--- src/rtl/vga_pkg.sv ---
// ---------------------------------------------------------------------------
// vga_pkg
//   Shared definitions for the VGA sprite engine: default visible area,
//   motion-mode encodings, the frame-update FSM state set and the
//   per-axis direction encoding.
// ---------------------------------------------------------------------------
package vga_pkg;

  localparam int VGA_H_ACTIVE = 640;
  localparam int VGA_V_ACTIVE = 480;
  localparam int POS_W        = 10;

  typedef enum logic [1:0] {
    MODE_STATIC = 2'd0,
    MODE_WRAP   = 2'd1,
    MODE_BOUNCE = 2'd2,
    MODE_RSVD   = 2'd3
  } mode_e;

  typedef enum logic [1:0] {
    ST_IDLE  = 2'd0,
    ST_WAIT  = 2'd1,
    ST_UPD_X = 2'd2,
    ST_UPD_Y = 2'd3
  } state_e;

  typedef enum logic {
    DIR_POS = 1'b0,
    DIR_NEG = 1'b1
  } dir_e;

endpackage

--- src/rtl/sprite_axis_mover.sv ---
// ---------------------------------------------------------------------------
// sprite_axis_mover
//   Holds the sprite position and travel direction for one axis and applies
//   one motion step per update strobe.
// Ports:
//   clk_50MHz, rst : system clock, asynchronous active-high reset
//   upd            : one-clk update strobe
//   mode           : motion mode latched for this frame
//   step           : distance to move on this update
//   max_pos        : largest legal position on this axis
//   pos            : current position
//   wrap           : set when the last update wrapped back to 0 (wrap mode)
// ---------------------------------------------------------------------------
module sprite_axis_mover
  import vga_pkg::*;
(
  input  logic             clk_50MHz,
  input  logic             rst,
  input  logic             upd,
  input  mode_e            mode,
  input  logic [POS_W-1:0] step,
  input  logic [POS_W-1:0] max_pos,
  output logic [POS_W-1:0] pos,
  output logic             wrap
);

  logic [POS_W-1:0] pos_q, pos_d;
  dir_e             dir_q, dir_d;
  logic             wrap_q, wrap_d;
  logic [POS_W:0]   sum;

  // One extra bit so pos+step cannot overflow before the limit compare.
  assign sum = {1'b0, pos_q} + {1'b0, step};

  // NOTE: every always_comb output gets a default first, so no path can
  // leave it unassigned and infer a latch.
  always_comb begin
    pos_d  = pos_q;
    dir_d  = dir_q;
    wrap_d = wrap_q;
    if (upd) begin
      wrap_d = 1'b0;
      case (mode)
        MODE_WRAP: begin
          if (sum > {1'b0, max_pos}) begin
            pos_d  = '0;
            wrap_d = 1'b1;
          end else begin
            pos_d = sum[POS_W-1:0];
          end
        end
        MODE_BOUNCE: begin
          // A zero step holds position and never flips direction.
          if (step != '0) begin
            if (dir_q == DIR_POS) begin
              if (sum >= {1'b0, max_pos}) begin
                pos_d = max_pos;
                dir_d = DIR_NEG;
              end else begin
                pos_d = sum[POS_W-1:0];
              end
            end else begin
              // pos < step or pos-step == 0, i.e. the step reaches 0.
              if (pos_q <= step) begin
                pos_d = '0;
                dir_d = DIR_POS;
              end else begin
                pos_d = pos_q - step;
              end
            end
          end
        end
        default: ; // static and reserved modes hold position
      endcase
    end
  end

  // NOTE: state registers use non-blocking assignments so every flop samples
  // the pre-edge values regardless of statement order.
  always_ff @(posedge clk_50MHz or posedge rst) begin
    if (rst) begin
      pos_q  <= '0;
      dir_q  <= DIR_POS;
      wrap_q <= 1'b0;
    end else begin
      pos_q  <= pos_d;
      dir_q  <= dir_d;
      wrap_q <= wrap_d;
    end
  end

  assign pos  = pos_q;
  assign wrap = wrap_q;

endmodule

--- src/rtl/vga_sprite_engine.sv ---
// ---------------------------------------------------------------------------
// vga_sprite_engine
//   Overlays a ROM-held sprite on a solid background and moves the sprite
//   once per frame (static, raster-wrap or bounce). Everything runs in the
//   clk_50MHz domain; vsync is only edge-detected.
// Ports:
//   clk_50MHz, rst     : system clock, asynchronous active-high reset
//   p_tick             : one-clk pixel enable
//   vsync, video_on    : sync level and active-video flag from vga_sync
//   pixel_x, pixel_y   : current pixel coordinates
//   enable, mode, speed: motion controls, sampled on frame_start
//   rom_addr, rom_data : sprite ROM interface (data valid one p_tick later)
//   rgb                : pixel colour, 2 p_ticks after the pixel coordinates
//   pos_x, pos_y       : sprite top-left corner
//   frame_start        : one-clk pulse on vsync rising edge
// ---------------------------------------------------------------------------
module vga_sprite_engine
  import vga_pkg::*;
#(
  parameter int                 H_ACTIVE    = VGA_H_ACTIVE,
  parameter int                 V_ACTIVE    = VGA_V_ACTIVE,
  parameter int                 SPR_W       = 200,
  parameter int                 SPR_H       = 100,
  parameter int                 COLOR_W     = 6,
  parameter int                 ADDR_W      = 16,
  parameter logic [COLOR_W-1:0] BG_COLOR    = '1,
  parameter logic [COLOR_W-1:0] KEY_COLOR   = '0,
  parameter int                 WRAP_STEP_Y = 50
) (
  input  logic               clk_50MHz,
  input  logic               rst,
  input  logic               p_tick,
  input  logic               vsync,
  input  logic               video_on,
  input  logic [9:0]         pixel_x,
  input  logic [9:0]         pixel_y,
  input  logic               enable,
  input  logic [1:0]         mode,
  input  logic [3:0]         speed,
  output logic [ADDR_W-1:0]  rom_addr,
  input  logic [COLOR_W-1:0] rom_data,
  output logic [COLOR_W-1:0] rgb,
  output logic [9:0]         pos_x,
  output logic [9:0]         pos_y,
  output logic               frame_start
);

  localparam logic [POS_W-1:0] XMAX = POS_W'(H_ACTIVE - SPR_W);
  localparam logic [POS_W-1:0] YMAX = POS_W'(V_ACTIVE - SPR_H);

  // ---------------- frame detect and motion control ----------------
  logic       vsync_q;
  state_e     state_q, state_d;
  mode_e      mode_q, mode_d;
  logic [3:0] speed_q, speed_d;
  logic       wrap_x, wrap_y;
  logic       upd_x, upd_y;
  logic [POS_W-1:0] step_y;

  assign frame_start = vsync & ~vsync_q;

  always_comb begin
    state_d = state_q;
    mode_d  = mode_q;
    speed_d = speed_q;
    // Motion controls are frozen for the whole frame at its start.
    if (frame_start) begin
      mode_d  = mode_e'(mode);
      speed_d = speed;
    end
    case (state_q)
      ST_IDLE:  if (frame_start)           state_d = ST_WAIT;
      ST_WAIT:  if (frame_start && enable) state_d = ST_UPD_X;
      ST_UPD_X:                            state_d = ST_UPD_Y;
      ST_UPD_Y:                            state_d = ST_WAIT;
      default:                             state_d = ST_IDLE;
    endcase
  end

  always_ff @(posedge clk_50MHz or posedge rst) begin
    if (rst) begin
      vsync_q <= 1'b0;
      state_q <= ST_IDLE;
      mode_q  <= MODE_STATIC;
      speed_q <= '0;
    end else begin
      vsync_q <= vsync;
      state_q <= state_d;
      mode_q  <= mode_d;
      speed_q <= speed_d;
    end
  end

  // In wrap mode y only steps when x has just wrapped to the next row band.
  assign upd_x  = (state_q == ST_UPD_X);
  assign upd_y  = (state_q == ST_UPD_Y) && ((mode_q != MODE_WRAP) || wrap_x);
  assign step_y = (mode_q == MODE_WRAP) ? POS_W'(WRAP_STEP_Y) : POS_W'(speed_q);

  sprite_axis_mover u_mover_x (
    .clk_50MHz (clk_50MHz),
    .rst       (rst),
    .upd       (upd_x),
    .mode      (mode_q),
    .step      (POS_W'(speed_q)),
    .max_pos   (XMAX),
    .pos       (pos_x),
    .wrap      (wrap_x)
  );

  sprite_axis_mover u_mover_y (
    .clk_50MHz (clk_50MHz),
    .rst       (rst),
    .upd       (upd_y),
    .mode      (mode_q),
    .step      (step_y),
    .max_pos   (YMAX),
    .pos       (pos_y),
    .wrap      (wrap_y)
  );

  // ---------------- window compare and pixel pipeline ----------------
  logic [POS_W:0]     x_end, y_end;
  logic [POS_W-1:0]   dx, dy;
  logic               in_win;
  logic [ADDR_W-1:0]  rom_addr_q, rom_addr_d;
  logic               in_win_q, in_win_d;
  logic               video_on_q, video_on_d;
  logic [COLOR_W-1:0] rgb_q, rgb_d;

  assign x_end  = {1'b0, pos_x} + (POS_W+1)'(SPR_W - 1);
  assign y_end  = {1'b0, pos_y} + (POS_W+1)'(SPR_H - 1);
  assign in_win = (pixel_x >= pos_x) && ({1'b0, pixel_x} <= x_end) &&
                  (pixel_y >= pos_y) && ({1'b0, pixel_y} <= y_end);
  assign dx     = pixel_x - pos_x;
  assign dy     = pixel_y - pos_y;

  always_comb begin
    rom_addr_d = rom_addr_q;
    in_win_d   = in_win_q;
    video_on_d = video_on_q;
    rgb_d      = rgb_q;
    if (p_tick) begin
      // Stage 1: address is only recomputed inside the sprite window.
      if (in_win) begin
        rom_addr_d = ADDR_W'(dy) * ADDR_W'(SPR_W) + ADDR_W'(dx);
      end
      in_win_d   = in_win;
      video_on_d = video_on;
      // Stage 2: rom_data now belongs to the address registered last tick.
      if (!video_on_q) begin
        rgb_d = '0;
      end else if (in_win_q && (rom_data != KEY_COLOR)) begin
        rgb_d = rom_data;
      end else begin
        rgb_d = BG_COLOR;
      end
    end
  end

  always_ff @(posedge clk_50MHz or posedge rst) begin
    if (rst) begin
      rom_addr_q <= '0;
      in_win_q   <= 1'b0;
      video_on_q <= 1'b0;
      rgb_q      <= '0;
    end else begin
      rom_addr_q <= rom_addr_d;
      in_win_q   <= in_win_d;
      video_on_q <= video_on_d;
      rgb_q      <= rgb_d;
    end
  end

  assign rom_addr = rom_addr_q;
  assign rgb      = rgb_q;

endmodule

--- config.mk ---
export PLATFORM = ihp-sg13g2
export DESIGN_NAME = vga_sprite_engine
export DESIGN_NICKNAME = d
export VERILOG_FILES = /design/src/rtl/vga_pkg.sv /design/src/rtl/sprite_axis_mover.sv /design/src/rtl/vga_sprite_engine.sv
export SDC_FILE = /design/constraint.sdc
export NUM_CORES = 1
export LEC_CHECK = 0
export BUFFER_PORTS_ARGS = -buffer_cell sg13g2_buf_2
export CAP_MARGIN = 15
export CELL_PAD_IN_SITES_DETAIL_PLACEMENT = 0
export CELL_PAD_IN_SITES_GLOBAL_PLACEMENT = 1
export CORE_MARGIN = 22
export CORE_UTILIZATION = 40
export CTS_CLUSTER_SIZE = 5
export DETAILED_ROUTE_END_ITERATION = 6
export PLACE_DENSITY_LB_ADDON = 0.1
export SLEW_MARGIN = 20
export SYNTH_ARGS = -nofsm -noshare
export SYNTH_HDL_FRONTEND = slang
export SYNTH_SLANG_ARGS = --single-unit
--- constraint.sdc ---
create_clock -name clk_50MHz -period 3.1 [get_ports clk_50MHz]
set_clock_uncertainty 0.05 [all_clocks]
set_input_delay 0.31 -clock clk_50MHz [delete_from_list [all_inputs] [get_ports clk_50MHz]]
set_output_delay 0.31 -clock clk_50MHz [all_outputs]
set_load 0.1 [all_outputs]
==> results of run 1 <==
==> power by group through the flow <==
stage	clock, mW	sequential, mW	combinational (mW)
floorplan	0	1.76	2.48
global placement	0	1.31	3.53
detailed placement	0	1.32	3.53
CTS	0.420	1.31	3.54
global route	0.448	1.32	3.85
finish	0.405	1.30	3.52
==> flip-flops by register name, summed over array words and instances (netlist names) <==
register,cells
vsync_q,1
rom_addr,16
u_mover_x.pos,10
video_on_q,1
speed_q,4
u_mover_x.dir_q,1
u_mover_y.pos,10
state_q,2
in_win_q,1
mode_q,2
rgb,6
u_mover_y.dir_q,1
u_mover_x.wrap,1
==> layout by cell type, fill, tap and decap left out, drive strengths merged, types with 12 or more instances in the layout <==
master  count
dfrbpq     56
nor2       86
nand3      31
nand2b     35
and2       21
o21ai     131
a221oi     29
xnor2      65
inv        43
or2        12
buf       153
a22oi      23
a21o       22
mux2       19
xor2       34
a21oi      69
nor2b      36
nor4       12
nand2      94
nor3       31
==> worst min path at each step <==
stage,start,slack (ps),to,cells after the start
2_1_floorplan,in_win_q$_DFFE_PP0P_,220,in_win_q$_DFFE_PP0P_,2
4_1_cts,vsync,140,vsync_q$_DFF_PP0_,1
6_report,vsync,160,vsync_q$_DFF_PP0_,1
5_1_grt,vsync,140,vsync_q$_DFF_PP0_,1
3_3_place_gp,rom_addr[15]$_DFFE_PP0P_,220,rom_addr[15]$_DFFE_PP0P_,1
3_5_place_dp,rom_addr[15]$_DFFE_PP0P_,210,rom_addr[15]$_DFFE_PP0P_,1
==> synth_stat cells (4+ instances only) <==
cell      count
or3_1         5
and2_1       21
and3_1        6
nor3_1       29
xnor2_1      65
buf_4         5
a21o_1       22
nand3_1      31
buf_2         6
a22oi_1      23
buf_1        66
nand3b_1      5
nor2b_1      34
inv_1        42
or2_1        12
a21oi_1      66
nand2b_1     34
dfrbpq_1     56
o21ai_1     131
nor4_1       12
or4_1         4
mux2_1       19
nand4_1       9
a221oi_1     29
nand2_1      93
nor2_1       85
xor2_1       34
==> cell families after synthesis <==
kind of cell / count (synthesis)
flops: 56
simple gates: 391
buf+inv: 122
mux: 19
compound gates: 274
xor+xnor: 99
==> routing by layer <==
metal / global-route usage / vias to the layer above / share of wire
Metal1: - / 3499 / -
Metal5: 0 / - / 0
Metal2: 0.188 / 2992 / 0.54
Metal3: 0.122 / 64 / 0.45
Metal4: 0.000686 / 0 / 0.015
==> final cells by class <==
cell class	count	area, um2	share of cell area
Clock buffer	9	212	0.0172
Timing Repair Buffer	144	1190	0.0965
Multi-Input combinational cell	783	7960	0.643
Sequential cell	56	2740	0.222
Inverter	43	263	0.0213
==> critical path, delay by kind of cell, from the launching register on <==
kind                      cells  cell delay (ps)
and+or+nand+nor               3              290
AOI/OAI and AO/OA             4              790
DFF                           1              270
buffers and inverters         2              370
muxes                         1              200
xor gates and xnor gates      4              610
==> impl_results.md, run 1 <==
- Status: completed
- Proportion of synthesized area in mux cells: 0.0296
- Design Power: 5.23 mW
- Post-CTS Repair Setup Buffers: 0
- Post-synth top flop: dfrbpq_1
- Fmax: around 0.37 GHz
- 1st-pass router iterations: 4
- Register share of total power: 0.249
- Place WS: 233 ps
- Area of the die: 46000 um2
- Wire length on Metal4: between 300 and 400 um
- Num rows: between 40 and 50
- Unrepaired setup endpoints after global routing: false
- Post-synthesis register bit count: 56
- Worst Max-Slew Pin Slew: 417 ps
- End point of the critical path: rom_addr[13]$_DFFE_PP0P_
- Worst setup SP type: flop
- R2R cell count: 14
- Non-filler cells, final: 1035
- Longest Clk Path Bufs: 2
- Num CTS Buffers: 9
- Filler Cell Count: 1877
- Initial DRC Count: approximately 310
- Wire length on Metal3: 11600 um
- Final period util: 0.870
- Post-route ant nets: 0
- Final core occ: 0.436
- Antenna violations before repair: 0
- Sw Share: 0.472
- Post-synthesis sequential area ratio: 0.236
- Min cycle time layout: 2700 ps
- Yosys cell types: 38
- Yosys warns: 1
- Complex-gate fraction of the synthesized area: 0.239
- Max cap viols: 0
- # Taps: 0
- Routed WL: between 20000 and 30000 um
- Max-slew violations: 0
- CTS tree: done
- Area after DPL: between 10000 and 15000 um2
- Setup Viol. Count Final: 0
- CP Capture Type: flop
- Clk network pwr share: 0.078
- R2R Path End: rom_addr[13]$_DFFE_PP0P_
- Simple-gate share of the synthesized area: 0.292
- Length of routed wiring on Metal2: 13900 um
- Count of final hold-check violations: 0
- Worst min path class: in -> reg
- Syn Nets: 999
- Vias post-DR: approximately 6600
- Combinational Power Share: 0.674
- Max-fanout violation count: 0
- Die Width: 215 um
- Largest net degree at the start of global routing: 9
- Setup TNS Final: 0 ps
- Critical path type: reg -> reg
- CTS root buffer: buf_8
- Mapped Cells: 961
- Top post-synthesis cells by area: dfrbpq_1 24%, o21ai_1 10%, xnor2_1 8.1%
- Rel. slew slack: 0.834
- Number of global-route vias before repair: 6478
- Hpwl dp: 21200 um
- Hold-fix buffers, CTS: 0
- Nets: between 1000 and 1500
- Hold Slack: 164 ps
- IO Port Bufs: 80
- CTS clock-pin slew for the worst setup and hold paths: around 40 ps
- Initial core utilization: 0.411
- Post-synth top area cell: dfrbpq_1
- IR drop worst, VDD: 6.54 mV
- Synth top area share: 0.236
- Worst-Skew Late Latency: 190 ps
- I/O pin count: 81
- Vert. Die Dim: 215 um
- Maximum net fanout on the critical path: 8
- Finished Cell Area: around 12000 um2
- Int Pwr: around 2.8 mW
- Largest family of logic cells by synthesized area: simple AND/OR/NAND/NOR gates
- Post-synthesis cell area: 11600 um2
- Core Footprint: 28300 um2
- WL per Instance: 25.0 um
- Vias/cell: 6.33
- Overall Global Routing Usage: 0.0757
- Sw power: 2.47 mW
- Worst Setup SP: u_mover_y.pos[0]$_DFFE_PP0P_
- Pwr dens: 423 nW/um2
- Synth-to-layout area growth: 6.28%
- CTS resizes: 0
- Share of cells above drive strength 1: 0.0995
- Post-synthesis xor/xnor area fraction: 0.123
- Routability cong.: 0.487
- # placed instances: 1026
- Worst flop-to-flop path startpoint: u_mover_y.pos[0]$_DFFE_PP0P_
- Static leakage: 1030 nW
- Antenna Cells: 0
- H-tree depth: 3
- Synth Area per Inst: 12.1 um2
- CP cell instances: nand2b_2 > a221oi_1 > o21ai_1 > buf_1 > and3_1 > a221oi_1 > buf_1 > xor2_1 > xnor2_1 > xor2_1 > mux2_1 > nor2_1 > xnor2_1 > o21ai_1
- GRT Residual Overflow: 0
- Slowest-stage cell, CP: a221oi_1
- DRC viols: 0
- # clock sinks: 56
- First-pass GRT wire length: 40400 um
- WP data arrival: 2720 ps
- R2r setup slk: 400 ps
- Final worst slack: 404 ps
- Critical Path RT: between 3000 and 4000 ps
- Worst path max stage delay: about 300 ps
Note: power is estimated with default switching activity, not from simulation.
==> inputs of run 2 (changes only) <==
--- a/config.mk
+++ b/config.mk
@@ -17,4 +17,5 @@
 export SLEW_MARGIN = 20
 export SYNTH_ARGS = -nofsm -noshare
 export SYNTH_HDL_FRONTEND = slang
+export SYNTH_HIERARCHICAL = 1
 export SYNTH_SLANG_ARGS = --single-unit
==> run 2 against run 1 <==
Clock power about the same. Count of clock-buffer cells in the layout unchanged. Die area increased by 40%. Maximum frequency shrank 3.1%. Worst setup slack got worse by 86 ps. Power grew 77%. Utilization decreased by 1.2 points. Synthesized cell count up 53%. Area after synthesis increased by 51%. Highest routed layer is now Metal5.
==> impl_results.md, run 2 <==
- Largest net degree at the start of global routing: 11 (was 9)
- Maximum net fanout on the critical path: 6 (was 8)
- Synth Area per Inst: 12.0 um2 (was 12.1 um2)
- Antenna violations before repair: 0 (unchanged)
- Hpwl dp: 36700 um (was 21200 um)
- Post-route ant nets: 0 (unchanged)
- Length of routed wiring on Metal2: 22900 um (was 13900 um)
- Number of global-route vias before repair: 10300 (was 6478)
- Worst path max stage delay: 310 ps (was 300 ps)
- Min cycle time layout: 2780 ps (was 2700 ps)
- CP cell instances: nand2b_1 > a221oi_1 > buf_1 > or3_1 > buf_1 > nand2_1 > a221oi_1 > or3_1 > a221oi_1 > a221oi_1 > a21oi_1 > a221oi_1 > and3_2 > xor2_1 > mux2_1 (was nand2b_2 > a221oi_1 > o21ai_1 > buf_1 > and3_1 > a221oi_1 > buf_1 > xor2_1 > xnor2_1 > xor2_1 > mux2_1 > nor2_1 > xnor2_1 > o21ai_1)
- Post-synthesis cell area: 17600 um2 (was 11600 um2)
- Synth-to-layout area growth: 4.83% (was 6.28%)
- Final period util: 0.897 (was 0.870)
- Vert. Die Dim: 254 um (was 215 um)
- Rel. slew slack: 0.818 (was 0.834)
- Wire length on Metal4: 1140 um (was 392 um)
- Pwr dens: 503 nW/um2 (was 423 nW/um2)
- Share of cells above drive strength 1: 0.0843 (was 0.0995)
- Design Power: 9.28 mW (was 5.23 mW)
- Most common cell after layout, fill and taps aside: o21ai_1 (unchanged)
- CP Capture Type: flop (unchanged)
- Post-CTS Repair Setup Buffers: 0 (unchanged)
- Max-slew violations: 0 (unchanged)
- # clock sinks: 56 (unchanged)
- Num CTS Buffers: 9 (unchanged)
- Worst min path class: in -> reg (unchanged)
- Initial core utilization: 0.405 (was 0.411)
- Largest delay share family, worst path: compound AO/OA/AOI/OAI gates (unchanged)
- DRC viols: 0 (unchanged)
- Routed WL: 43800 um (was 25900 um)
- Setup TNS Final: 0 ps (unchanged)
- Status: completed (unchanged)
- Nets: 1677 (was 1075)
- Critical Path RT: 3120 ps (about the same)
- Yosys warns: 5 (was 1)
- I/O pin count: 81 (unchanged)
- Setup Viol. Count Final: 0 (unchanged)
- H-tree depth: 3 (unchanged)
- Area of the die: 64400 um2 (was 46000 um2)
- Die Width: 254 um (was 215 um)
- Max-fanout violation count: 0 (unchanged)
- IR drop worst, VDD: 10.3 mV (was 6.54 mV)
- CTS tree: done (unchanged)
- Worst-Skew Late Latency: 180 ps (was 190 ps)
- First-pass GRT wire length: 67500 um (was 40400 um)
- WP data arrival: 2800 ps (was 2720 ps)
- IO Port Bufs: 80 (unchanged)
- Most frequent cells in the layout: 132 x o21ai_1, 124 x nor2_1, 122 x a21oi_1 (was 131 x o21ai_1, 93 x nand2_1, 85 x nor2_1)
- Slowest-stage cell, CP: a221oi_1 (unchanged)
- Hold-fix buffers, CTS: 0 (unchanged)
- Core Footprint: 43500 um2 (was 28300 um2)
- Longest Clk Path Bufs: 2 (unchanged)
- WL per Instance: 26.7 um (was 25.0 um)
- CTS resizes: 0 (unchanged)
- Most used cell, CP: a221oi_1
- CP bufs+invs: 2 (unchanged)
- Max FFs per register: 16 (unchanged)
- Initial DRC Count: 609 (was 307)
- Wire length on Metal3: 19700 um (was 11600 um)
- Vias/cell: 6.40 (was 6.33)
- # Taps: 0 (unchanged)
- Antenna Cells: 0 (unchanged)
- Unrepaired setup endpoints after global routing: false (unchanged)
- Mapped Cells: 1471 (was 961)
- Max cap viols: 0 (unchanged)
- Worst Max-Slew Pin Slew: 456 ps (was 417 ps)
- Count of final hold-check violations: 0 (unchanged)
- CTS root buffer: buf_8 (unchanged)
- CTS clock-pin slew for the worst setup and hold paths: 30 ps (was 40 ps)
- 1st-pass router iterations: 5 (was 4)
- Num rows: 55 (was 44)
- Critical path type: reg -> reg (unchanged)
- Worst setup SP type: flop (unchanged)
- Fmax: 0.360 GHz (was 0.371 GHz)
- GRT Residual Overflow: 0 (unchanged)
- Routability cong.: 0.532 (was 0.487)
- Hold Slack: 169 ps (was 164 ps)
- Static leakage: 1610 nW (was 1030 nW)
- Overall Global Routing Usage: 0.0879 (was 0.0757)
- Vias post-DR: 10500 (was 6555)
run 2: final cells by class:
type / count / area, um2
clock buffers: 9 / 212
fillers: 2929 / 25100
inverters: 50 / 272
multi-input cells: 1235 / 12900
flip-flops and latches: 56 / 2740
tie cells: 82 / 595
repair buffers: 205 / 1680
run 2: path summary, 6_finish.rpt:
check | start | endpoint | cells after the start | slack (ps)
worst max-delay path | u_mover_x/pos[0]$_DFFE_PP0P_ | rom_addr[13]$_DFFE_PP0P_ | 15 | 320
min in group asynchronous | rst | u_mover_y/pos[5]$_DFFE_PP0P_ | 2 | 380
worst min register to register | rom_addr[15]$_DFFE_PP0P_ | rom_addr[15]$_DFFE_PP0P_ | 1 | 230
worst max register to register | u_mover_x/pos[0]$_DFFE_PP0P_ | rom_addr[13]$_DFFE_PP0P_ | 15 | 320
worst min-delay path | vsync | vsync_q$_DFF_PP0_ | 1 | 170
max in group asynchronous | rst | rom_addr[2]$_DFFE_PP0P_ | 4 | 2050
run 2: metal layers:
metal | vias up | part of all wire | track usage
Metal1 | 5443 | - | -
Metal4 | 2 | 0.026 | 0.000405
Metal5 | - | 0.00011 | 0
Metal3 | 178 | 0.45 | 0.142
Metal2 | 4850 | 0.52 | 0.216
run 2: stage by stage:
stage	area (um2)	std cells	setup slack (ps)	util
finish	18500	1637	318	0.424
CTS	18500	1637	299	0.424
global placement	18200	1628	196	0.419
detailed placement	18200	1628	177	0.419
global route	18500	1637	8.41	0.424
floorplan	18200	1551	290	-
run 2: worst register-to-register path: stages (launching register included):
cell and delay [ps]:
dfrbpq_1 270, nand2b_1 150, a221oi_1 320, buf_1 160, or3_1 140, buf_1 150
nand2_1 70, a221oi_1 150, or3_1 110, a221oi_1 110, a221oi_1 240, a21oi_1 70
a221oi_1 250, and3_2 220, xor2_1 110, mux2_1 90
run 2: report_power, final:
group          switching, mW  internal [mW]
Clock                  0.190          0.214
Combinational           4.54           2.78
Sequential             0.219           1.33
Total                   4.95           4.33
==> inputs of run 3 (changes only) <==
--- a/config.mk
+++ b/config.mk
@@ -9,12 +9,10 @@
 export CAP_MARGIN = 15
 export CELL_PAD_IN_SITES_DETAIL_PLACEMENT = 0
 export CELL_PAD_IN_SITES_GLOBAL_PLACEMENT = 1
-export CORE_MARGIN = 22
 export CORE_UTILIZATION = 40
 export CTS_CLUSTER_SIZE = 5
 export DETAILED_ROUTE_END_ITERATION = 6
 export PLACE_DENSITY_LB_ADDON = 0.1
-export SLEW_MARGIN = 20
 export SYNTH_ARGS = -nofsm -noshare
 export SYNTH_HDL_FRONTEND = slang
 export SYNTH_HIERARCHICAL = 1
==> constraint.sdc (replaced) <==
create_clock -name clk_50MHz -period 3.1 [get_ports clk_50MHz]
set_clock_uncertainty 0.05 [all_clocks]
set_input_delay 0.465 -clock clk_50MHz [delete_from_list [all_inputs] [get_ports clk_50MHz]]
set_output_delay 0.465 -clock clk_50MHz [all_outputs]
set_load 0.1 [all_outputs]
==> run 3 against run 2 <==
Utilization is 0.054 points lower. Count of clock-buffer cells in the layout is the same. Worst hold slack improved by 52 ps. Sequential cell count unchanged.
==> impl_results.md, run 3 (synthesized netlist as in run 2, its figures left out) <==
- Status: completed (unchanged)
- H-tree depth: 3 (unchanged)
- Num rows: 55 (unchanged)
- CTS resizes: 0 (unchanged)
- IO Port Bufs: 80 (unchanged)
- Count of final hold-check violations: 0 (unchanged)
- GRT Residual Overflow: 0 (unchanged)
- Setup Viol. Count Final: 0 (unchanged)
- Share of cells above drive strength 1: 0.0836 (was 0.0843)
- Num CTS Buffers: 9 (unchanged)
- Initial core utilization: 0.405 (unchanged)
- Vert. Die Dim: 245 um (was 254 um)
- CTS tree: done (unchanged)
- WP data arrival: 2830 ps (was 2800 ps)
- Worst Max-Slew Pin Slew: 504 ps (was 456 ps)
- Worst setup SP type: input port (was flop)
- Hold_sp: rom_addr[15]$_DFFE_PP0P_ (was vsync)
- R2R cell count: 15 (unchanged)
- Area after DPL: 18200 um2 (about the same)
- # clock sinks: 56 (unchanged)
- Area of the die: 59900 um2 (was 64400 um2)
- Unrepaired setup endpoints after global routing: false (unchanged)
- Max-fanout violation count: 0 (unchanged)
- Die Width: 245 um (was 254 um)
- Nets: 1678 (was 1677)
- Largest net degree at the start of global routing: 11 (unchanged)
- Sw power: 4.98 mW (was 4.95 mW)
- # Taps: 0 (unchanged)
- Most frequent cells in the layout: 132 x o21ai_1, 124 x nor2_1, 122 x a21oi_1 (unchanged)
- Metal4 Use GR: 0 (was 0.000405)
- I/O pin count: 81 (unchanged)
- Worst-Skew Late Latency: 190 ps (was 180 ps)
- Number of global-route vias before repair: 10300 (about the same)
- Post-route ant nets: 0 (unchanged)
- GRT Metal2 Usage: 0.231 (was 0.216)
- Top Usage Layer GRT: Metal2 (unchanged)
- Setup TNS Final: 0 ps (unchanged)
- Hold Slack: 222 ps (was 169 ps)
- Register share of total power: 0.166 (was 0.167)
- IR drop worst, VDD: 18.7 mV (was 10.3 mV)
- Metal3 Track Usage GR: 0.155 (was 0.142)
- Clk network pwr share: 0.045 (was 0.044)
- CTS clock-pin slew for the worst setup and hold paths: 40 ps (was 30 ps)
- Final period util: 0.906 (was 0.897)
- First-pass GRT wire length: 66900 um (was 67500 um)
- Overall Global Routing Usage: 0.0946 (was 0.0879)
- Int Pwr: 4.33 mW (about the same)
- Slowest-stage cell, CP: a221oi_1 (unchanged)
- Fmax: 0.356 GHz (was 0.360 GHz)
- WL per Instance: 26.2 um (was 26.7 um)
- Worst flop-to-flop path startpoint: u_mover_y/pos[0]$_DFFE_PP0P_ (was u_mover_x/pos[0]$_DFFE_PP0P_)
- Max FFs per register: 16 (unchanged)
- Pwr dens: 506 nW/um2 (was 503 nW/um2)
- CP Capture Type: flop (unchanged)
- R2R Path End: rom_addr[13]$_DFFE_PP0P_ (unchanged)
- Longest Clk Path Bufs: 2 (unchanged)
- Critical Path RT: 3120 ps (about the same)
- Vias post-DR: 10500 (about the same)
- Hold EP: rom_addr[15]$_DFFE_PP0P_ (was vsync_q$_DFF_PP0_)
- Initial DRC Count: 531 (was 609)
- Maximum net fanout on the critical path: 8 (was 6)
- CP cell instances: buf_2 > nand2b_2 > a221oi_1 > buf_1 > nand3b_1 > nand2_2 > buf_1 > xnor2_1 > a221oi_1 > a21oi_1 > mux2_1 > mux2_2 > xnor2_1 > and3_2 > xor2_1 > mux2_1 (was nand2b_1 > a221oi_1 > buf_1 > or3_1 > buf_1 > nand2_1 > a221oi_1 > or3_1 > a221oi_1 > a221oi_1 > a21oi_1 > a221oi_1 > and3_2 > xor2_1 > mux2_1)
- Final core occ: 0.424 (about the same)
- Post-CTS Repair Setup Buffers: 0 (unchanged)
- Core Footprint: 43500 um2 (unchanged)
- Sw Share: 0.535 (was 0.533)
- Combinational Power Share: 0.788 (was 0.789)
- Most common cell after layout, fill and taps aside: o21ai_1 (unchanged)
- Rel. slew slack: 0.799 (was 0.818)
- DRC viols: 0 (unchanged)
- Synth-to-layout area growth: 4.70% (was 4.83%)
- Critical path type: in -> reg (was reg -> reg)
- Static leakage: 1610 nW (about the same)
- Routability cong.: 0.461 (was 0.532)
- Worst min path class: reg -> reg (was in -> reg)
- CTS root buffer: buf_8 (unchanged)
- 1st-pass router iterations: 4 (was 5)
- Max-slew violations: 0 (unchanged)
- Hpwl dp: 35700 um (was 36700 um)
- Antenna Cells: 0 (unchanged)
- Vias/cell: 6.41 (was 6.40)
- Hold-fix buffers, CTS: 0 (unchanged)
- Antenna violations before repair: 0 (unchanged)
- Hold Path Stages: 1 (unchanged)
- Min cycle time layout: 2810 ps (was 2780 ps)
- Max cap viols: 0 (unchanged)
- Routed WL: 42900 um (was 43800 um)
- R2r setup slk: 360 ps (was 320 ps)
- Worst path max stage delay: 210 ps (was 310 ps)
- Finished Cell Area: 18400 um2 (was 18500 um2)
run 3: cell type report:
type                            count  area, um2
Timing Repair Buffer              206       1660
Tie cell                           82        595
Inverter                           50        272
Clock buffer                        9        212
Multi-Input combinational cell   1235      12900
Sequential cell                    56       2740
Fill cell                        2893      25100
run 3: per-stage QoR:
stage	total power, mW	setup WS [ps]	cells
finish	9.32	293	1638
global route	10.1	74.3	1638
CTS	9.30	311	1638
detailed placement	8.85	111	1629
global placement	8.86	94.6	1629
floorplan	7.62	290	1551
run 3: critical path: cells and delay by family:
family	cells	cell delay [ps]
AOI/OAI and AO/OA	3	570
xor gates and xnor gates	3	420
buffers and inverters	3	410
muxes	3	380
and+or+nand+nor	4	570
run 3: worst max path at each step:
stage,start,to,slack [ps]
2_1_floorplan,u_mover_y/pos[1]$_DFFE_PP0P_,rom_addr[13]$_DFFE_PP0P_,290
3_3_place_gp,pixel_y[0],rom_addr[14]$_DFFE_PP0P_,90
3_5_place_dp,pixel_y[0],rom_addr[13]$_DFFE_PP0P_,110
4_1_cts,pixel_y[0],rom_addr[13]$_DFFE_PP0P_,310
5_1_grt,pixel_y[0],rom_addr[14]$_DFFE_PP0P_,70
6_report,pixel_y[0],rom_addr[13]$_DFFE_PP0P_,290
run 3: power groups by stage:
stage               clock [mW]  sequential (mW)  combinational, mW
global route             0.457             1.59               8.06
CTS                      0.432             1.56               7.31
global placement             0             1.56               7.30
detailed placement           0             1.57               7.28
finish                   0.424             1.55               7.35
floorplan                    0             2.23               5.39
run 3: routing by layer:
| metal | part of all wire | routed length, um | vias up |
|---|---|---|---|
| Metal5 | 0 | 0 | - |
| Metal4 | 0.028 | 1200 | 0 |
| Metal3 | 0.46 | 19600 | 230 |
| Metal2 | 0.52 | 22100 | 4815 |
| Metal1 | - | - | 5451 |
